## config.mk

```make
export PLATFORM = asap7
export DESIGN_NAME = ram_scheduler
export DESIGN_NICKNAME = d
export VERILOG_FILES = /design/src/rtl/ram_scheduler_pkg.sv /design/src/rtl/dma_starve_counter.sv /design/src/rtl/ram_scheduler.sv
export SDC_FILE = /design/constraint.sdc
export NUM_CORES = 1
export LEC_CHECK = 0
export BUFFER_PORTS_ARGS = -buffer_cell BUFx4_ASAP7_75t_R
export CAP_MARGIN = 15
export CORE_MARGIN = 1
export CORE_UTILIZATION = 45
export CORNER = TC
export CTS_BUF_LIST = BUFx16f_ASAP7_75t_R
export CTS_CLUSTER_SIZE = 28
export DETAILED_ROUTE_END_ITERATION = 8
export GPL_TIMING_DRIVEN = 1
export PLACE_DENSITY_LB_ADDON = 0.25
export SYNTH_ARGS = -nofsm -noshare
export SYNTH_HDL_FRONTEND = slang
export SYNTH_SLANG_ARGS = --single-unit
export TNS_END_PERCENT = 30
```

## constraint.sdc

```tcl
# times in ps, capacitances in fF
create_clock -name clk -period 690 [get_ports clk]
set_input_delay 138 -clock clk [delete_from_list [all_inputs] [get_ports clk]]
set_output_delay 138 -clock clk [all_outputs]
set_load 1 [all_outputs]
```

## src/rtl/ram_scheduler_pkg.sv

```systemverilog
// Shared types and constants for the pipeline sequencer / RAM arbiter.
package ram_scheduler_pkg;

   typedef enum logic [1:0] {
      RUN   = 2'd0,
      STALL = 2'd1,
      HALT  = 2'd2
   } state_t;

   typedef enum logic [1:0] {
      OWN_NONE = 2'd0,
      OWN_CPU  = 2'd1,
      OWN_DMA  = 2'd2
   } owner_t;

   localparam logic [1:0] STAGE_FETCH = 2'd0;
   localparam logic [1:0] STAGE_READ  = 2'd1;
   localparam logic [1:0] STAGE_EXEC  = 2'd2;
   localparam logic [1:0] STAGE_WRITE = 2'd3;

   localparam int WAIT_W = 8;

   function automatic logic [3:0] stage_onehot(input logic [1:0] s);
      return 4'b0001 << s;
   endfunction

endpackage

```

## src/rtl/dma_starve_counter.sv

```systemverilog
// Counts RUN cycles in which a pending DMA request was denied by the CPU.
// The limit flag looks at the count including the current cycle, so the
// forced stall directly follows the LIMIT-th denied cycle.
module dma_starve_counter
   import ram_scheduler_pkg::*;
#(
   parameter int LIMIT = 8
) (
   input  logic clk,
   input  logic reset_n,
   input  logic inc,
   input  logic clr,
   output logic limit_hit
);

   localparam logic [WAIT_W-1:0] LIMIT_V = WAIT_W'(LIMIT);

   logic [WAIT_W-1:0] cnt;
   logic [WAIT_W-1:0] cnt_nxt;

   // next count: clear wins over increment, increment saturates at the limit
   always_comb begin
      cnt_nxt = cnt;
      if (clr) begin
         cnt_nxt = '0;
      end else if (inc && (cnt != LIMIT_V)) begin
         cnt_nxt = cnt + WAIT_W'(1);
      end
   end

   assign limit_hit = (cnt_nxt == LIMIT_V);

   // count register
   always_ff @(posedge clk or negedge reset_n) begin
      if (!reset_n) begin
         cnt <= '0;
      end else begin
         cnt <= cnt_nxt;
      end
   end

endmodule

```

## src/rtl/ram_scheduler.sv

```systemverilog
// Pipeline stage sequencer and single-port RAM arbiter (CPU priority, DMA
// starvation guard via a one-cycle pipeline stall).
//
//   state | meaning
//   RUN   | stages advance, stage_en one-hot, CPU may own RAM
//   STALL | single cycle, stage held, stage_en 0, DMA owns RAM
//   HALT  | power_on low, stage held, stage_en 0, DMA may own RAM
module ram_scheduler
   import ram_scheduler_pkg::*;
#(
   parameter int ADDR_W       = 16,
   parameter int DATA_W       = 32,
   parameter int STARVE_LIMIT = 8
) (
   input  logic              clk,
   input  logic              reset_n,
   input  logic              power_on,
   output logic [1:0]        stage,
   output logic [3:0]        stage_en,
   input  logic              cpu_ram_req,
   input  logic [ADDR_W-1:0] cpu_ram_addr,
   input  logic              cpu_ram_we,
   input  logic [DATA_W-1:0] cpu_ram_wdata,
   input  logic              dma_req,
   input  logic [ADDR_W-1:0] dma_addr,
   input  logic              dma_we,
   input  logic [DATA_W-1:0] dma_wdata,
   output logic              dma_ack,
   output logic [DATA_W-1:0] dma_rdata,
   output logic [ADDR_W-1:0] ram_addr,
   output logic              ram_we,
   output logic [DATA_W-1:0] ram_wdata,
   input  logic [DATA_W-1:0] ram_rdata
);

   state_t state;
   state_t state_nxt;
   owner_t owner;
   logic   ram_we_mux;
   logic   limit_hit;
   logic   cnt_inc;
   logic   cnt_clr;

   // state register
   always_ff @(posedge clk or negedge reset_n) begin
      if (!reset_n) begin
         state <= RUN;
      end else begin
         state <= state_nxt;
      end
   end

   // next state: power-down beats a pending stall
   always_comb begin
      state_nxt = state;
      if (!power_on) begin
         state_nxt = HALT;
      end else begin
         case (state)
            RUN:     if (limit_hit) state_nxt = STALL;
            STALL:   state_nxt = RUN;
            HALT:    state_nxt = RUN;
            default: state_nxt = RUN;
         endcase
      end
   end

   // outputs: stage enables, RAM ownership and the RAM port mux
   always_comb begin
      stage_en   = '0;
      owner      = OWN_NONE;
      ram_addr   = '0;
      ram_wdata  = '0;
      ram_we_mux = 1'b0;
      if (state == RUN) begin
         stage_en = stage_onehot(stage);
      end
      if ((state == RUN) && cpu_ram_req) begin
         owner = OWN_CPU;
      end else if (dma_req && !dma_ack) begin
         owner = OWN_DMA;
      end
      case (owner)
         OWN_CPU: begin
            ram_addr   = cpu_ram_addr;
            ram_wdata  = cpu_ram_wdata;
            ram_we_mux = cpu_ram_we;
         end
         OWN_DMA: begin
            ram_addr   = dma_addr;
            ram_wdata  = dma_wdata;
            ram_we_mux = dma_we;
         end
         default: ;
      endcase
   end

   // a write must never reach the RAM while reset is held, even mid-cycle
   assign ram_we = ram_we_mux & reset_n;

   assign cnt_inc = (state == RUN) && dma_req && !dma_ack && (owner == OWN_CPU);
   assign cnt_clr = (owner == OWN_DMA) || !dma_req;

   dma_starve_counter #(
      .LIMIT(STARVE_LIMIT)
   ) u_starve (
      .clk       (clk),
      .reset_n   (reset_n),
      .inc       (cnt_inc),
      .clr       (cnt_clr),
      .limit_hit (limit_hit)
   );

   // stage advance and DMA completion registers
   always_ff @(posedge clk or negedge reset_n) begin
      if (!reset_n) begin
         stage     <= STAGE_FETCH;
         dma_ack   <= 1'b0;
         dma_rdata <= '0;
      end else begin
         if (state == RUN) begin
            stage <= stage + 2'd1;
         end
         dma_ack <= (owner == OWN_DMA);
         if (owner == OWN_DMA) begin
            dma_rdata <= ram_rdata;
         end
      end
   end

endmodule
```

## Word-level counts from Yosys, hierarchy flattened

Cells that the tools add are included.

| cells by class | value |
|---|---|
| $add $sub $neg | 2 |
| bitwise operators | 1 |
| multiplexer cells | 11 |
| equality and inequality tests | 5 |
| shift operators | 1 |
| reductions and logical operators | 10 |

Operator list:

| kind | number |
|---|---|
| $pmux W32 S2 | 1 |
| $pmux W16 S2 | 1 |
| $mux W8 | 2 |
| $mux W2 | 5 |
| $add A8 B1 Y8 const B | 1 |
| $eq A8 B4 Y1 const B | 1 |
| $ne A8 B4 Y1 const B | 1 |
| $logic_and A1 B1 Y1 | 6 |
| $mux W4 | 1 |
| $shl A1 B2 Y4 const A | 1 |
| $ne A3 B3 Y1 const B | 1 |
| $add A2 B1 Y2 const B | 1 |
| $eq A2 B1 Y1 const B | 1 |
| $eq A2 B2 Y1 const B | 1 |
| $logic_not A1 Y1 | 2 |
| $logic_not A2 Y1 | 1 |
| $pmux W1 S2 | 1 |
| $and A1 B1 Y1 | 1 |
| $logic_or A1 B1 Y1 | 1 |

| word-level totals | value |
|---|---|
| output and inout bits | 88 |
| bits of input ports | 135 |
| register bits after elaboration | 45 |
| logic and storage cells | 35 |

## Logic depth before layout (Yosys ltp)

Gate-level depths: netlist of the first run.

| depth | value |
|---|---|
| depth in word-level cells | 13 |
| depth in mapped cells | 8 |
| gate-level depth less buffers | 5 |

## By module

A second synthesis of the first run with hierarchy kept.

| unflattened totals | value |
|---|---|
| cell total of the unflattened synthesis | 322 |
| area, all modules | 40.984 sq um |

By module, submodules not included:

| module | times used | seq. area each (sq um) | area each (sq um) | cells each |
|---|---|---|---|---|
| ram_scheduler | 1 | 14.026 | 34.321 | 279 |
| dma_starve_counter | 1 | 3.033 | 6.663 | 43 |

## Worst setup path after synthesis of the first run

Ideal clock, no wire load.

| timing | value |
|---|---|
| path kind | input port to output port |
| start | input port cpu_ram_req |
| end | output port ram_we |
| arrival time | 307.1 ps |
| setup slack | 244.9 ps |
| stages | 7 |
| required time | 552.0 ps |
| path buffers | 2 |
| cell sequence | AND3x1 BUFx2 OR2x2 INVx2 BUFx2 AO22x1 AND2x2 |

| between the ends | value |
|---|---|
| word-level cells in the longest chain between the ends | 5 |

Ends and longest elaborated chain:

| item | RTL line | text |
|---|---|---|
| from (decl) | ram_scheduler.sv:20 | `input logic cpu_ram_req,` |
| $logic_and A1 B1 Y1 (*) | ram_scheduler.sv:78 | `if ((state == RUN) && cpu_ram_req) begin` |
| $mux W2 (*) | ram_scheduler.sv:78 |  |
| $eq A2 B2 Y1 / $eq A2 B1 Y1 (equally long branches) | ram_scheduler.sv:83 | `case (owner)` |
| $pmux W1 S2 (*) | ram_scheduler.sv:83 |  |
| $and A1 B1 Y1 (*) | ram_scheduler.sv:99 | `assign ram_we = ram_we_mux & reset_n;` |
| to (decl) | ram_scheduler.sv:31 | `output logic ram_we,` |

Mark *: on every way between the ends. The rest lies on a longest branch, timed or not.

## Worst setup path in the final report of the first run

Ends and elaborated chain as after synthesis.

==> flow_summary.json, run 1 <==
{
  "n_antenna_cell": 0,
  "cp_max_fo": 63,
  "fin_tns_setup_ps": 0,
  "synth_top_area_frac": 0.4498,
  "drive_gt1_frac": 0.5382,
  "hold_path_class": "flop to flop",
  "fin_crit_sh": 0.8676,
  "regToRegSetupSlack_ps": 279,
  "placed_cells": 582,
  "wl_per_cell_microns": 2.061,
  "die_h_microns": 11.18,
  "drv_cap": 0,
  "nNetsFinal": 658,
  "worstPathRequired_ps": 552,
  "ys_ff_latch": 45,
  "vias_per_cell": 6.161,
  "initial_utilization": 0.4664,
  "cp-end-kind": "output pin",
  "status": "finished, final reports clean",
  "setup_ws_ps": 91.36,
  "hold_viol": 0,
  "slew_headroom": 0.4131,
  "synth_comb_area_leader": "compound AO/OA/AOI/OAI gates",
  "cts_buffers": 5,
  "io_buffer_count": 222,
  "die-area_sq_um": 125.0,
  "leakage_nw": 54.43,
  "syn_area_sq_um": 37.92,
  "finClkSkew_ps": 3.798,
  "first_iter_violations": 91,
  "finalCriticalPeriod_ps": 598.6,
  "io_pins": 223,
  "multiInputGateArea_sq_um": 17.34,
  "synth_top_flop_cell": "DFFASRHQNx1",
  "ys_types": 26,
  "numClockSinks": 45,
  "area_growth_pct": 70.62,
  "min_to": "dma_rdata[20]$_DFFE_PN0P_",
  "cts_hold_buffers": 0,
  "synthArstFlopShare": 1.000,
  "gp_congestion": 0.6058,
  "synth-xor-area-share": 0.01269,
  "syn_area_per_cell_sq_um": 0.1410,
  "cp.arrival_ps": 461,
  "die_x_microns": 11.18,
  "slew_violations": 0,
  "track_usage": 0.1190,
  "instances_no_fill": 590,
  "cts_tree": "done",
  "ys_seq_area_frac": 0.4498,
  "synth_area_leaders": "DFFASRHQNx1, AO22x1, AND2x2, AO21x1, INVx1",
  "crit_path_start_kind": "input port",
  "cts_resized": 0,
  "yosysWarnings": 1,
  "core_sq_um": 81.31,
  "reg2reg_depth": 6,
  "cts-root-buf": "BUFx16f",
  "fillCellCount": 379,
  "worstSetupStartpoint": "cpu_ram_req",
  "vias": 3635,
  "insertion_delay_ps": 42,
  "finalPower_uw": 262.3,
  "synth_commonest_cells": "AO22x1, DFFASRHQNx1, INVx1, AND2x2, AO21x1",
  "dp_hpwl_microns": 1016,
  "reg2reg_to": "dma_rdata[12]$_DFFE_PN0P_",
  "grt_max_degree": 64,
  "synth-compound-area-share": 0.2749,
  "synth_fa_ha_area_frac": 0,
  "r2r-start": "state[0]$_DFFE_PN0P_",
  "yosys.area.top_type": "DFFASRHQNx1",
  "drtPass1Iterations": 4,
  "drcViolationCount": 0,
  "place_ws_ps": 95.87,
  "synth_most_common_cell": "AO22x1",
  "power-per-cell-area_mw_per_mm2": 4054,
  "critPathKind": "input port to output pin",
  "overflow": 0,
  "grt_pass1_wl_microns": 1851,
  "rows": 33,
  "rsz0062_at_grt": "false",
  "grt_pass1_vias": 3700,
  "cts_max_path_buffers": 2,
  "drt-total-wl_microns": 1216,
  "clkSlewWorstSetupHoldPaths_ps": 11,
  "regArea_sq_um": 17.06,
  "cts_setup_buffers": 0,
  "max_freq_mhz": 1670,
  "cts-htree-levels": 2,
  "synthSimpleGateAreaFrac": 0.1696,
  "min_from": "dma_rdata[20]$_DFFE_PN0P_",
  "synth_cells": 269,
  "tightest_slew_ps": 187.8,
  "ir_drop_v": 0.001679,
  "final_util": 0.7958,
  "whs_path_depth": 2,
  "setup_viol": 0,
  "ant_nets": 0
}
## stage by stage
step	hold slack [ps]	area, sq um
detailed placement	69.59	62.84
global placement	69.56	62.84
global route	71.22	64.71
finish	69.61	64.71
CTS	69.70	64.71
floorplan	70.66	39.85
## critical path: stages
cell and delay (ps):
BUFx4 23, AND3x1 28, OR2x2 61, INVx2 89, AO22x1 58, AND2x2 21
BUFx4 26
## per-layer routing
layer	wire [microns]	track usage	part of all wire	vias to the layer above
M1	-	-	-	1382
M2	332	0.2096	0.27	1760
M3	489	0.2102	0.40	368
M4	253	0.1032	0.21	125
M5	140	0.07283	0.12	0
M6	0	0	0	0
M7	0	0	0	-
## flip-flops by register name, summed over array words and instances, names as in the netlist
signal and cells:
dma_rdata 32, u_starve.cnt 8, stage 2, state 2, dma_ack 1
## worst max path at each step
stage | to | cells after the start
3_5_place_dp | ram_we | 7
2_1_floorplan | ram_we | 7
4_1_cts | ram_we | 7
3_3_place_gp | ram_we | 7
5_1_grt | ram_we | 7
6_report | ram_we | 7
## area by class of cell
class | instances | share of cell area
multi-input cells | 163 | 0.2679
tie cells | 45 | 0.03042
clock buffers | 5 | 0.02479
clock inverters | 3 | 0.004056
repair buffers | 224 | 0.3529
flip-flops and latches | 45 | 0.2636
well taps | 66 | 0.02974
inverters | 39 | 0.02659
## kinds of logic (layout without fill, tap and decap cells)
family | Yosys count | after routing
flops | 45 | 45
buf+inv | 60 | 271
xor+xnor | 3 | 3
other cells | 1 | 45
compound gates | 91 | 91
simple gates | 69 | 69
## cell usage in the layout, fill, tap and decap left out, drive strengths merged
master,instances
BUF,229
OA21,6
TIEHI,45
AOI21,1
OA211,1
AO21,30
NAND2,7
AND3,11
XNOR2,1
AND4,3
OR3,9
OR2,2
OR4,3
AO22,49
INV,42
XOR2,2
NOR2,1
OAI21,3
AND2,32
NAND3,1
DFFASRHQN,45
AOI211,1
## power by group
part,internal (mW),switching [mW],total [mW]
clock network,0.0523,0.0319,0.0843
logic,0.0636,0.0353,0.0990
registers,0.0738,0.00535,0.0791
(Power assumes the default switching activity.)
==> inputs of run 2 (changes only) <==
Settings changed: ABC_AREA from default to 1, ABC_CLOCK_PERIOD_IN_PS from default to 690.
==> flow_summary.json, run 2 <==
{
  "synth_commonest_cells": "AO32x1, NOR2x1, DFFASRHQNx1, INVx1, AO21x1",
  "cts-root-buf": "BUFx16f",
  "io_buffer_count": 222,
  "crit_chain": "BUFx4, AND3x4, NOR2x2, AO32x1, AND2x2, BUFx4",
  "drt-total-wl_microns": 1316,
  "largest_registers": "dma_rdata (32), u_starve.cnt (8)",
  "cp-end-kind": "output pin",
  "post_dp_cell_area_sq_um": 65.95,
  "largest-register": "dma_rdata",
  "vias": 3999,
  "io_pins": 223,
  "synth_cells": 305,
  "nNetsFinal": 691,
  "n_antenna_cell": 0,
  "cts_hold_buffers": 0,
  "cp.buffers_inverters": 2,
  "insertion_delay_ps": 41,
  "reg2reg_depth": 5,
  "hold_path_class": "flop to flop",
  "rsz0062_at_grt": "false",
  "crit_end": "ram_we",
  "finClkSkew_ps": 3.410,
  "synth_area_leaders": "DFFASRHQNx1, AO32x1, NOR2x1, AO21x1, INVx1",
  "crit_path_start_kind": "input port",
  "die_h_microns": 11.55,
  "slew_violations": 0,
  "cts_max_path_buffers": 2,
  "setup_viol": 0,
  "cp_num_cells": 6,
  "layout_commonest_cell": "BUFx4",
  "worst_path_most_repeated_cell": "BUFx4",
  "ys_ff_latch": 45,
  "synth_top_area_frac": 0.4158,
  "final_util": 0.7545,
  "leakage_nw": 56.19,
  "area_growth_pct": 65.17,
  "drv_cap": 0,
  "initial_utilization": 0.4568,
  "worstSetupStartpoint": "cpu_ram_req",
  "grt_pass1_wl_microns": 2024,
  "synth_most_common_cell": "AO32x1",
  "rows": 35,
  "gp_congestion": 0.5675,
  "cts_setup_buffers": 0,
  "status": "finished, final reports clean",
  "ant_nets": 0,
  "cpPeakStageDelay_ps": 59,
  "placed_cells": 619,
  "ir_drop_v": 0.002023,
  "cts_resized": 0,
  "crit_family": "simple AND/OR/NAND/NOR gates",
  "syn_area_sq_um": 41.03,
  "die-area_sq_um": 133.4,
  "largest_register_ffs": 32,
  "cts-htree-levels": 2,
  "cp.arrival_ps": 403,
  "synth_top_flop_cell": "DFFASRHQNx1",
  "cts_tree": "done",
  "ys_seq_area_frac": 0.4158,
  "finalPower_uw": 272.0,
  "grt_max_degree": 63,
  "fin_crit_sh": 0.7844,
  "first_iter_violations": 130,
  "power-per-cell-area_mw_per_mm2": 4014,
  "track_usage": 0.1177,
  "design_area_sq_um": 67.77,
  "tightest_slew_ps": 184.3,
  "vias_per_cell": 6.378,
  "overflow": 0,
  "fillCellCount": 489,
  "multiInputGateArea_sq_um": 19.97,
  "core_sq_um": 89.81,
  "slowest_stage": "AO32x1",
  "critPathKind": "input port to output pin",
  "fin_tns_setup_ps": 0,
  "synthArstFlopShare": 1.000,
  "clkSlewWorstSetupHoldPaths_ps": 13,
  "worstPathRequired_ps": 552,
  "yosysWarnings": 1,
  "regToRegSetupSlack_ps": 328,
  "finalCriticalPeriod_ps": 541.2,
  "ys_types": 26,
  "cts_buffers": 5,
  "numClockSinks": 45,
  "dp_hpwl_microns": 1055,
  "max_freq_mhz": 1848,
  "syn_area_per_cell_sq_um": 0.1345,
  "final_cell_mix": "BUFx4, AO32x1, NOR2x1, DFFASRHQNx1, TIEHIx1",
  "die_x_microns": 11.55,
  "yosys.area.top_type": "DFFASRHQNx1",
  "grt_pass1_vias": 3836,
  "r2r-start": "state[0]$_DFFE_PN0P_",
  "wl_per_cell_microns": 2.099,
  "reg2reg_to": "dma_rdata[13]$_DFFE_PN0P_",
  "hold_viol": 0,
  "slew_headroom": 0.4240,
  "regArea_sq_um": 17.06,
  "drive_gt1_frac": 0.4722,
  "instances_no_fill": 627,
  "drtPass1Iterations": 4,
  "drcViolationCount": 0,
  "cp_max_fo": 54
}
-- run 2: worst register-to-register path, delay by kind of cell, from the launching register on --
family	cells	stage delay [ps]
compound gates	1	28
buf+inv	1	111
flops	1	67
simple gates	3	147
-- run 2: final cells by class --
cell class / count / share of cell area
Sequential cell: 45 / 0.2517
Inverter: 47 / 0.03184
Multi-Input combinational cell: 189 / 0.2948
Clock inverter: 3 / 0.003227
Tie cell: 45 / 0.02904
Timing Repair Buffer: 223 / 0.3356
Tap cell: 70 / 0.03012
Clock buffer: 5 / 0.02367
-- run 2: metrics by stage --
stage	worst slack, ps	hold slack, ps
finish	148.8	76.86
detailed placement	154.3	76.46
floorplan	260.2	74.33
global route	142.3	78.63
CTS	153.3	77.00
global placement	157.1	76.63
-- run 2: logic make-up after synthesis --
group,count (synthesis),synth area share
compound gates,94,0.2427
xor+xnor,4,0.01564
buf+inv,70,0.09630
flops,45,0.4158
other cells,1,0.001066
simple gates,91,0.2285
-- run 2: worst min path at each step --
stage / slack (ps) / cells past startpoint / from / endpoint
after global routing: 79 / 2 / dma_rdata[2]$_DFFE_PN0P_ / dma_rdata[2]$_DFFE_PN0P_
after CTS: 77 / 2 / dma_rdata[6]$_DFFE_PN0P_ / dma_rdata[6]$_DFFE_PN0P_
after detailed placement: 76 / 2 / dma_rdata[6]$_DFFE_PN0P_ / dma_rdata[6]$_DFFE_PN0P_
after global placement: 77 / 2 / dma_rdata[1]$_DFFE_PN0P_ / dma_rdata[1]$_DFFE_PN0P_
final: 77 / 2 / dma_rdata[20]$_DFFE_PN0P_ / dma_rdata[20]$_DFFE_PN0P_
after floorplan: 74 / 2 / dma_rdata[0]$_DFFE_PN0P_ / dma_rdata[0]$_DFFE_PN0P_
-- run 2: layer usage --
metal  vias up  wire length (microns)  track usage
M7           -                      0            0
M6           0                      0            0
M5           0                     96      0.04464
M4         109                    184      0.05886
M3         349                    606       0.2368
M2        2040                    428       0.2380
M1        1501                      -            -
-- run 2: report_power, final --
group | total (mW) | internal (mW) | switching [mW] | leakage [nW]
Combinational | 0.106 | 0.0662 | 0.0394 | 45.9
Sequential | 0.0834 | 0.0744 | 0.00897 | 7.46
Clock | 0.0831 | 0.0518 | 0.0313 | 2.79
Total | 0.272 | 0.192 | 0.0796 | 56.2
==> inputs of run 3 (changes only) <==
Settings changed: ABC_CLOCK_PERIOD_IN_PS 690 to 550, CORE_UTILIZATION 45 to 44.
Clock period 690 ps to 550 ps, I/O delays scaled along.
==> flow_summary.json, run 3 (synthesis gave the netlist of run 2 again) <==
{
  "finalCriticalPeriod_ps": 451.0,
  "finClkSkew_ps": 2.491,
  "die-area_sq_um": 135.9,
  "dp_hpwl_microns": 1089,
  "rows": 35,
  "cp_max_fo": 37,
  "setup_ws_ps": 99.01,
  "initial_utilization": 0.4517,
  "slew_violations": 0,
  "cts_buffers": 5,
  "power-per-cell-area_mw_per_mm2": 5018,
  "cts_resized": 0,
  "worst_path_most_repeated_cell": "BUFx4",
  "rsz0062_at_grt": "false",
  "largest-register": "dma_rdata",
  "n_antenna_cell": 0,
  "die_x_microns": 11.66,
  "vias_per_cell": 6.420,
  "fin_tns_setup_ps": 0,
  "r2r-start": "state[0]$_DFFE_PN0P_",
  "hold_path_class": "flop to flop",
  "max_freq_mhz": 2217,
  "grt_pass1_wl_microns": 2029,
  "cts_hold_buffers": 0,
  "ir_drop_v": 0.002926,
  "fin_hold_ws_ps": 76.98,
  "grt_max_degree": 58,
  "cts_max_path_buffers": 2,
  "drive_gt1_frac": 0.4741,
  "regArea_sq_um": 17.06,
  "cts_tree": "done",
  "setup_viol": 0,
  "largest_register_ffs": 32,
  "io_pins": 223,
  "first_iter_violations": 121,
  "cp-end-kind": "output pin",
  "numClockSinks": 45,
  "worstPathRequired_ps": 440,
  "tightest_slew_ps": 192.5,
  "place_ws_ps": 103.9,
  "track_usage": 0.1177,
  "grt_pass1_vias": 3752,
  "reg2reg_to": "state[0]$_DFFE_PN0P_",
  "slew_headroom": 0.3984,
  "cts-root-buf": "BUFx16f",
  "cts-htree-levels": 2,
  "io_buffer_count": 222,
  "ant_nets": 0,
  "cp.arrival_ps": 341,
  "final_cell_mix": "BUFx4, AO32x1, NOR2x1, DFFASRHQNx1, TIEHIx1",
  "cpPeakStageDelay_ps": 51,
  "insertion_delay_ps": 40,
  "drcViolationCount": 0,
  "regToRegSetupSlack_ps": 194,
  "hold_viol": 0,
  "reg2reg_depth": 11,
  "status": "finished, final reports clean",
  "fillCellCount": 485,
  "clkSlewWorstSetupHoldPaths_ps": 12,
  "core_sq_um": 90.83,
  "crit_chain": "BUFx4, AND2x2, INVx2, NOR2x2, BUFx3, AO32x1, BUFx4",
  "fin_crit_sh": 0.8200,
  "leakage_nw": 56.41,
  "nNetsFinal": 693,
  "area_growth_pct": 65.60,
  "gp_congestion": 0.5903,
  "design_area_sq_um": 67.94,
  "drtPass1Iterations": 4,
  "drv_cap": 0,
  "post_dp_cell_area_sq_um": 66.12,
  "wl_per_cell_microns": 2.114,
  "critPathKind": "input port to output pin",
  "layout_commonest_cell": "BUFx4",
  "finalPower_uw": 340.9,
  "cts_setup_buffers": 0,
  "largest_registers": "dma_rdata (32), u_starve.cnt (8)",
  "vias": 4038,
  "worstSetupStartpoint": "dma_req",
  "multiInputGateArea_sq_um": 19.97,
  "slowest_stage": "BUFx3",
  "drt-total-wl_microns": 1330,
  "die_h_microns": 11.66,
  "crit_end": "ram_wdata[27]",
  "crit_path_start_kind": "input port",
  "overflow": 0
}
[run 3: how the worst min path moves through the flow]
stage                                   start                        end  slack [ps]  cells after the start
floorplan            dma_rdata[0]$_DFFE_PN0P_   dma_rdata[0]$_DFFE_PN0P_          74                      2
global placement    dma_rdata[19]$_DFFE_PN0P_  dma_rdata[19]$_DFFE_PN0P_          77                      2
detailed placement  dma_rdata[17]$_DFFE_PN0P_  dma_rdata[17]$_DFFE_PN0P_          77                      2
CTS                 dma_rdata[17]$_DFFE_PN0P_  dma_rdata[17]$_DFFE_PN0P_          77                      2
global route         dma_rdata[2]$_DFFE_PN0P_   dma_rdata[2]$_DFFE_PN0P_          80                      2
finish              dma_rdata[21]$_DFFE_PN0P_  dma_rdata[21]$_DFFE_PN0P_          77                      2
[run 3: power by group]
part           switching [mW]  leakage (nW)  internal (mW)
Sequential             0.0115          7.46         0.0934
Clock                  0.0390          2.79         0.0650
Combinational          0.0489          46.2         0.0832
Total                  0.0993          56.4          0.242
[run 3: cell type report]
cell class / count / share of cell area
clock buffers: 5 / 0.02361
well taps: 70 / 0.03004
multi-input cells: 189 / 0.2940
repair buffers: 225 / 0.3373
inverters: 47 / 0.03176
clock inverters: 3 / 0.003219
flip-flops and latches: 45 / 0.2511
tie cells: 45 / 0.02897
[run 3: worst max-delay path: cells and delay by family]
kind / cells / cell delay, ps
buffers and inverters: 4 / 115
AND/OR/NAND/NOR: 2 / 68
AO/OA/AOI/OAI: 1 / 41
[run 3: per-stage QoR]
stage,util,instances
3_5_place_dp,0.7279,621
4_1_cts,0.7480,629
6_report,0.7480,629
5_1_grt,0.7480,629
2_1_floorplan,-,349
3_3_place_gp,0.7279,621
[run 3: routing by layer]
layer / track usage / up-vias / wire (microns)
M7: 0 / - / 0
M1: - / 1505 / -
M6: 0 / 0 / 0
M3: 0.2395 / 351 / 623
M4: 0.06296 / 110 / 194
M2: 0.2380 / 2072 / 427
M5: 0.03581 / 0 / 85
